$ cat src/rtl/gpr_wb_sched.sv
// Register-file write-back scheduler: EX2 writes pass straight through, while load and
// MUL/DIV results queue in a small FIFO that drains whenever the write port is free.
module gpr_wb_sched #(
  parameter int          DEPTH  = 4,
  parameter int          STARVE = 4,
  parameter logic [5:0]  ZZR_ID = 6'h3F
) (
  input  logic                     clock,
  input  logic                     reset,
  input  logic                     hold,
  input  logic [5:0]               exIdRn,
  input  logic [63:0]              exValRn,
  input  logic                     ldValid,
  output logic                     ldReady,
  input  logic [5:0]               ldIdRn,
  input  logic [63:0]              ldValRn,
  input  logic                     mdValid,
  output logic                     mdReady,
  input  logic [5:0]               mdIdRn,
  input  logic [63:0]              mdValRn,
  input  logic [5:0]               regIdRs,
  input  logic [5:0]               regIdRt,
  input  logic [5:0]               regIdRm,
  output logic [5:0]               wbIdRn,
  output logic [63:0]              wbValRn,
  output logic                     holdOut,
  output logic [$clog2(DEPTH):0]   qCount
);

  localparam logic [5:0] IMM_ID = 6'h3E;
  localparam int AW = $clog2(DEPTH);
  localparam int CW = $clog2(STARVE + 1);

  logic [DEPTH-1:0] ent_valid;
  logic [DEPTH-1:0] ent_live;
  logic [5:0]       ent_id  [DEPTH];
  logic [63:0]      ent_val [DEPTH];
  logic [AW-1:0]    head;
  logic [AW-1:0]    tail;
  logic [AW:0]      count;
  logic [CW-1:0]    starve_cnt;

  logic        run;
  logic        nonempty;
  logic        head_live;
  logic        starve;
  logic        hazard;
  logic        ex_go;
  logic        deq;
  logic        enq;
  logic        blocked;
  logic        ld_fire;
  logic        md_fire;
  logic [5:0]  enq_id;
  logic [63:0] enq_val;
  logic        rs_chk;
  logic        rt_chk;
  logic        rm_chk;

  assign qCount = count;

  always_comb begin
    run       = reset & ~hold;
    nonempty  = (count != '0);
    head_live = ent_valid[head] & ent_live[head];
    starve    = (starve_cnt >= CW'(STARVE));

    rs_chk = (regIdRs != ZZR_ID) && (regIdRs != IMM_ID);
    rt_chk = (regIdRt != ZZR_ID) && (regIdRt != IMM_ID);
    rm_chk = (regIdRm != ZZR_ID) && (regIdRm != IMM_ID);
    hazard = 1'b0;
    for (int unsigned i = 0; i < DEPTH; i++) begin
      if (ent_valid[AW'(i)] && ent_live[AW'(i)] &&
          ((rs_chk && ent_id[AW'(i)] == regIdRs) ||
           (rt_chk && ent_id[AW'(i)] == regIdRt) ||
           (rm_chk && ent_id[AW'(i)] == regIdRm)))
        hazard = 1'b1;
    end
    holdOut = starve | hazard;

    ex_go   = run && (exIdRn != ZZR_ID) && !holdOut;
    // A dead head never needs the port, so it retires even while EX2 writes.
    deq     = run && nonempty && (!head_live || !ex_go);
    blocked = run && nonempty && head_live && ex_go;

    ldReady = run && (count < (AW+1)'(DEPTH));
    mdReady = ldReady & ~ldValid;
    ld_fire = ldValid & ldReady;
    md_fire = mdValid & mdReady;
    enq_id  = ld_fire ? ldIdRn  : mdIdRn;
    enq_val = ld_fire ? ldValRn : mdValRn;
    enq     = (ld_fire && ldIdRn != ZZR_ID) || (md_fire && mdIdRn != ZZR_ID);

    wbIdRn  = ZZR_ID;
    wbValRn = '0;
    if (ex_go) begin
      wbIdRn  = exIdRn;
      wbValRn = exValRn;
    end else if (deq && head_live) begin
      wbIdRn  = ent_id[head];
      wbValRn = ent_val[head];
    end
  end

  always_ff @(posedge clock or negedge reset) begin
    if (!reset) begin
      ent_valid  <= '0;
      ent_live   <= '0;
      head       <= '0;
      tail       <= '0;
      count      <= '0;
      starve_cnt <= '0;
      for (int unsigned i = 0; i < DEPTH; i++) begin
        ent_id[AW'(i)]  <= ZZR_ID;
        ent_val[AW'(i)] <= '0;
      end
    end else if (run) begin
      // Kill pass runs before the enqueue write so a same-cycle newcomer stays live.
      if (ex_go) begin
        for (int unsigned i = 0; i < DEPTH; i++) begin
          if (ent_valid[AW'(i)] && ent_id[AW'(i)] == exIdRn)
            ent_live[AW'(i)] <= 1'b0;
        end
      end
      if (deq) begin
        ent_valid[head] <= 1'b0;
        ent_live[head]  <= 1'b0;
        head            <= head + AW'(1);
      end
      if (enq) begin
        ent_valid[tail] <= 1'b1;
        ent_live[tail]  <= 1'b1;
        ent_id[tail]    <= enq_id;
        ent_val[tail]   <= enq_val;
        tail            <= tail + AW'(1);
      end
      count <= count + (AW+1)'(enq) - (AW+1)'(deq);

      if (deq || !nonempty)
        starve_cnt <= '0;
      else if (blocked && !starve)
        starve_cnt <= starve_cnt + CW'(1);
    end
  end

endmodule

$ cat config.mk
export PLATFORM = asap7
export DESIGN_NAME = gpr_wb_sched
export DESIGN_NICKNAME = d
export VERILOG_FILES = /design/src/rtl/gpr_wb_sched.sv
export SDC_FILE = /design/constraint.sdc
export NUM_CORES = 1
export LEC_CHECK = 0
export BUFFER_PORTS_ARGS = -buffer_cell BUFx2_ASAP7_75t_R
export CORE_ASPECT_RATIO = 2
export CORE_MARGIN = 2.5
export CORE_UTILIZATION = 59
export CORNER = BC
export CTS_CLUSTER_DIAMETER = 5
export DETAILED_ROUTE_END_ITERATION = 16
export PLACE_DENSITY = 0.83
export RECOVER_POWER = 50
export REMOVE_ABC_BUFFERS = 1
export SLEW_MARGIN = 30
export SYNTH_ARGS = -nofsm -noshare
export SYNTH_HDL_FRONTEND = slang
export SYNTH_SLANG_ARGS = --single-unit
$ cat constraint.sdc
# times in ps, capacitances in fF
create_clock -name clock -period 400 [get_ports clock]
set_clock_uncertainty 15 [all_clocks]
set_input_delay 0 -clock clock [delete_from_list [all_inputs] [get_ports clock]]
set_output_delay 0 -clock clock [all_outputs]
set_load 3 [all_outputs]
==> summary.md <==
| Metric | Value |
|---|---|
| Post-synthesis xor/xnor area fraction | `0.0603` |
| Top cell type's share of synthesized area | `0.414` |
| Global-route track usage on M3 | `0.294` |
| Min Hold Slack | `between 2 and 2.5 ps` |
| Antenna Violating Nets Remaining | `0` |
| Arr. time, crit path | `383 ps` |
| Starting DRT DRC Count | `810` |
| CP endpoint kind | `primary output` |
| Ys async rst share | `1.00` |
| GRT busiest layer | `M3` |
| Simple-Gate Fraction of Synth Area | `0.187` |
| Largest area contributor in the netlist | `DFFASRHQNx1` |
| CTS tree | `done` |
| DR DRC count | `0` |
| Worst reg-to-reg path cell count | `13` |
| CP required | `385 ps` |
| Period utilization | `0.995` |
| Max Fclk | `2510 MHz` |
| Routed wire length | `9.44 mm` |
| DRT Pass-1 Iters | `4` |
| DIE WIDTH | `slightly above 20 um` |
| Worst min path class | `input port to flop` |
| Mapped cell area | `between 200 and 300 um^2` |
| #FFs+latches synth | `298` |
| Leak | `213 nW` |
| Reg2reg start | `ent_id[16]$_DFFE_PN1P_` |
| M4 Use GR | `0.0490` |
| Worst-Margin Slew | `~380 ps` |
| DR WL/cell | `~2.7 um` |
| First-pass GRT wire length | `12.6 mm` |
| Clk slew on worst S/H paths | `13 ps` |
| Crit path time final | `approximately 400 ps` |
| Gr usage total | `0.135` |
| Filler cells | `1,616` |
| Vias/cell | `7.44` |
| CP startpoint kind | `flop` |
| Adder-Cell Fraction of Synth Area | `0.000747` |
| H-tree levels | `1` |
| Post-synthesis compound-gate area fraction | `0.263` |
| Max_cap viols | `1` |
| M2 Resource Use GR | `0.264` |
| Synth Warn # | `1` |
| Final core utilization | `0.828` |
| Clock sink total | `298` |
| Nets@finish | `3,534` |
| Synth top cells by count | `DFFASRHQNx1 (298), AOI21x1 (218), NAND2x1 (213)` |
| Synth top area cells | `DFFASRHQNx1 (41%), AOI21x1 (9.3%), NAND2x1 (6.8%)` |
| Crit-path slowest cell | `DFFASRHQNx1` |
| Number of failing hold endpoints at the final stage | `0` |
| Yosys cell types | `30` |
| Ant diodes | `0` |
| Clock buffer depth | `3` |
| IR drop worst, VDD | `7.84 mV` |
| Slew margin rel. | `-0.179` |
| Most frequent cell after synthesis | `DFFASRHQNx1` |
| Ratio of cells with drive above 1 in the final layout | `0.511` |
| Worst-path fanout max | `35` |
| DP HPWL | `roughly 5 mm` |
| Ports | `309` |
| Root Buffer | `BUFx8` |
| GPL Wtd Cong | `0.615` |
| Core area | `455 um^2` |
| Largest family of logic cells by synthesized area | `compound AO/OA/AOI/OAI gates` |
| Failing checks | `max-capacitance violations, max-slew violations` |
| Ys flop type | `DFFASRHQNx1` |
| Total CTS buffers | `22` |
| Largest net degree at the start of global routing | `111` |
| Setup ws final | `1.83 ps` |
| Final setup viols | `0` |
| Dpl ws | `56.3 ps` |
| Critical path, cell by cell | `XNOR2x2 -> OR4x1 -> OR4x1 -> AO21x1 -> AND5x2 -> AOI211x1 -> BUFx6f -> BUFx6f -> AO32x1 -> BUFx2` |
| Chip height | `35.4 um` |
| Vias in the first global route | `roughly 23,000` |
| Hold EP | `starve_cnt[2]$_DFFE_PN0P_` |
| Setup Crit Path Kind | `flop to primary output` |
| Clk Latency, worst-skew pair | `70 ps` |
| Overall power | `0.00721 W` |
| Cells after Synth | `around 2,000` |
| Max-slew violations | `111` |
| HP Start | `hold` |
| PD cells | `between 15,000 and 20,000 nW/um^2` |
| Cell Rows | `111` |
| PortBufs | `308` |
| RR Endpoint | `qCount[1]$_DFFE_PN0P_` |
| Cell depth of the worst hold path | `8` |
| Worst path max stage delay | `58 ps` |
| Post-Syn Area per Cell | `0.137 um^2` |
| GRT overflow | `0` |
| Vias | `26,300` |
| R2R Setup Slk | `16 ps` |
| Status | `complete, but fails checks` |
| Area delta synth->final | `37.9%` |
| Die Area | `716 um^2` |
| Initial Utilization | `0.601` |
| Sequential share of the synthesized area | `0.414` |
-- how the worst max path moves through the flow --
stage	startpoint	end	depth (start not counted)
global placement	ent_id[19]$_DFFE_PN1P_	qCount[1]$_DFFE_PN0P_	10
detailed placement	ent_id[21]$_DFFE_PN1P_	qCount[1]$_DFFE_PN0P_	10
CTS	ent_id[19]$_DFFE_PN1P_	wbValRn[50]	9
global route	ent_id[16]$_DFFE_PN1P_	wbValRn[7]	10
finish	ent_id[16]$_DFFE_PN1P_	wbValRn[28]	10
floorplan	head[0]$_DFFE_PN0P_	wbValRn[0]	5
-- what timing repair did --
action / CTS / global route
hold buffers: 547 / 244
hold endpoints to repair: 524 / 110
pin swaps: 0 / 21
setup endpoints to repair: 53 / 57
setup buffers: 12 / 13
cloned: 0 / 2
gates resized for setup: 2 / 5
-- placed cells by master, fill, tap and decap left out, types with 2 or more instances in the layout --
cell and instances:
BUFx2 1102, DFFASRHQNx1 298, TIEHIx1 298, AOI21x1 218
NAND2x1 211, INVx1 166, AND2x2 156, AO21x1 155
OA21x2 147, AND3x1 77, XNOR2x2 71, OA211x2 70
NOR2x1 66, AO32x1 64, BUFx3 47, XOR2x2 24
BUFx16f 20, OR3x1 18, BUFx6f 16, OR4x1 15
AND4x1 11, XNOR2x1 7, AND5x1 6, OR2x2 6
AOI22x1 6, OA22x2 4, BUFx8 4, INVx5 4
INVx4 4, AND3x2 3, CKINVDCx6p67 3, AOI211x1 2
NAND2x2 2, INVx3 2
-- cell families after synthesis --
| kind of cell | count (synthesis) |
|---|---|
| other | 1 |
| DFF | 298 |
| and+or+nand+nor | 575 |
| adders and majority gates | 1 |
| buffers and inverters | 347 |
| xor gates and xnor gates | 102 |
| AOI/OAI and AO/OA | 669 |
-- state kept, by name, indices dropped and copies added, names as in the netlist --
register / cells
ent_id: 24
ent_live: 4
ent_val: 256
ent_valid: 4
head: 2
qCount: 3
starve_cnt: 3
tail: 2
-- report_power, final --
| part | total, W | internal (W) | leakage [nW] | switching [W] |
|---|---|---|---|---|
| registers | 0.00249 | 0.00203 | 36.4 | 0.000457 |
| logic | 0.00370 | 0.00199 | 169 | 0.00171 |
| clock network | 0.00103 | 0.000538 | 8.52 | 0.000491 |
| total | 0.00721 | 0.00456 | 213 | 0.00266 |
-- metal layers --
metal  wire (um)  part of all wire
M2          2400              0.25
M3          4860              0.51
M4          1580              0.17
M5           589             0.062
M6             2           0.00021
M7            14            0.0015
-- critical path, delay by kind of cell (launching register included) --
family | cells | cell delay [ps]
buffers and inverters | 3 | 59
XOR/XNOR | 1 | 31
AND/OR/NAND/NOR | 3 | 84
flip-flops | 1 | 58
AO/OA/AOI/OAI | 3 | 67
-- through the flow --
| stage | cells | setup TNS, ps | area (um^2) |
|---|---|---|---|
| after CTS | 3280 | 0 | 358 |
| after global routing | 3538 | -81.1 | 377 |
| final | 3538 | 0 | 377 |
| after detailed placement | 2681 | 0 | 307 |
| after floorplan | 2110 | -116500 | 273 |
| after global placement | 2681 | 0 | 307 |
-- layout make-up --
class | count | area (um^2) | area share
timing repair buffer | 1166 | 87.0 | 0.231
clock inverter | 15 | 2.62 | 0.00697
sequential | 298 | 113 | 0.300
tie | 298 | 13.0 | 0.0346
multi-input combinational | 1347 | 140 | 0.372
inverter | 167 | 7.32 | 0.0194
clock buffer | 25 | 7.19 | 0.0191
tap | 222 | 6.47 | 0.0172
Note: power is estimated with default switching activity, not from simulation.
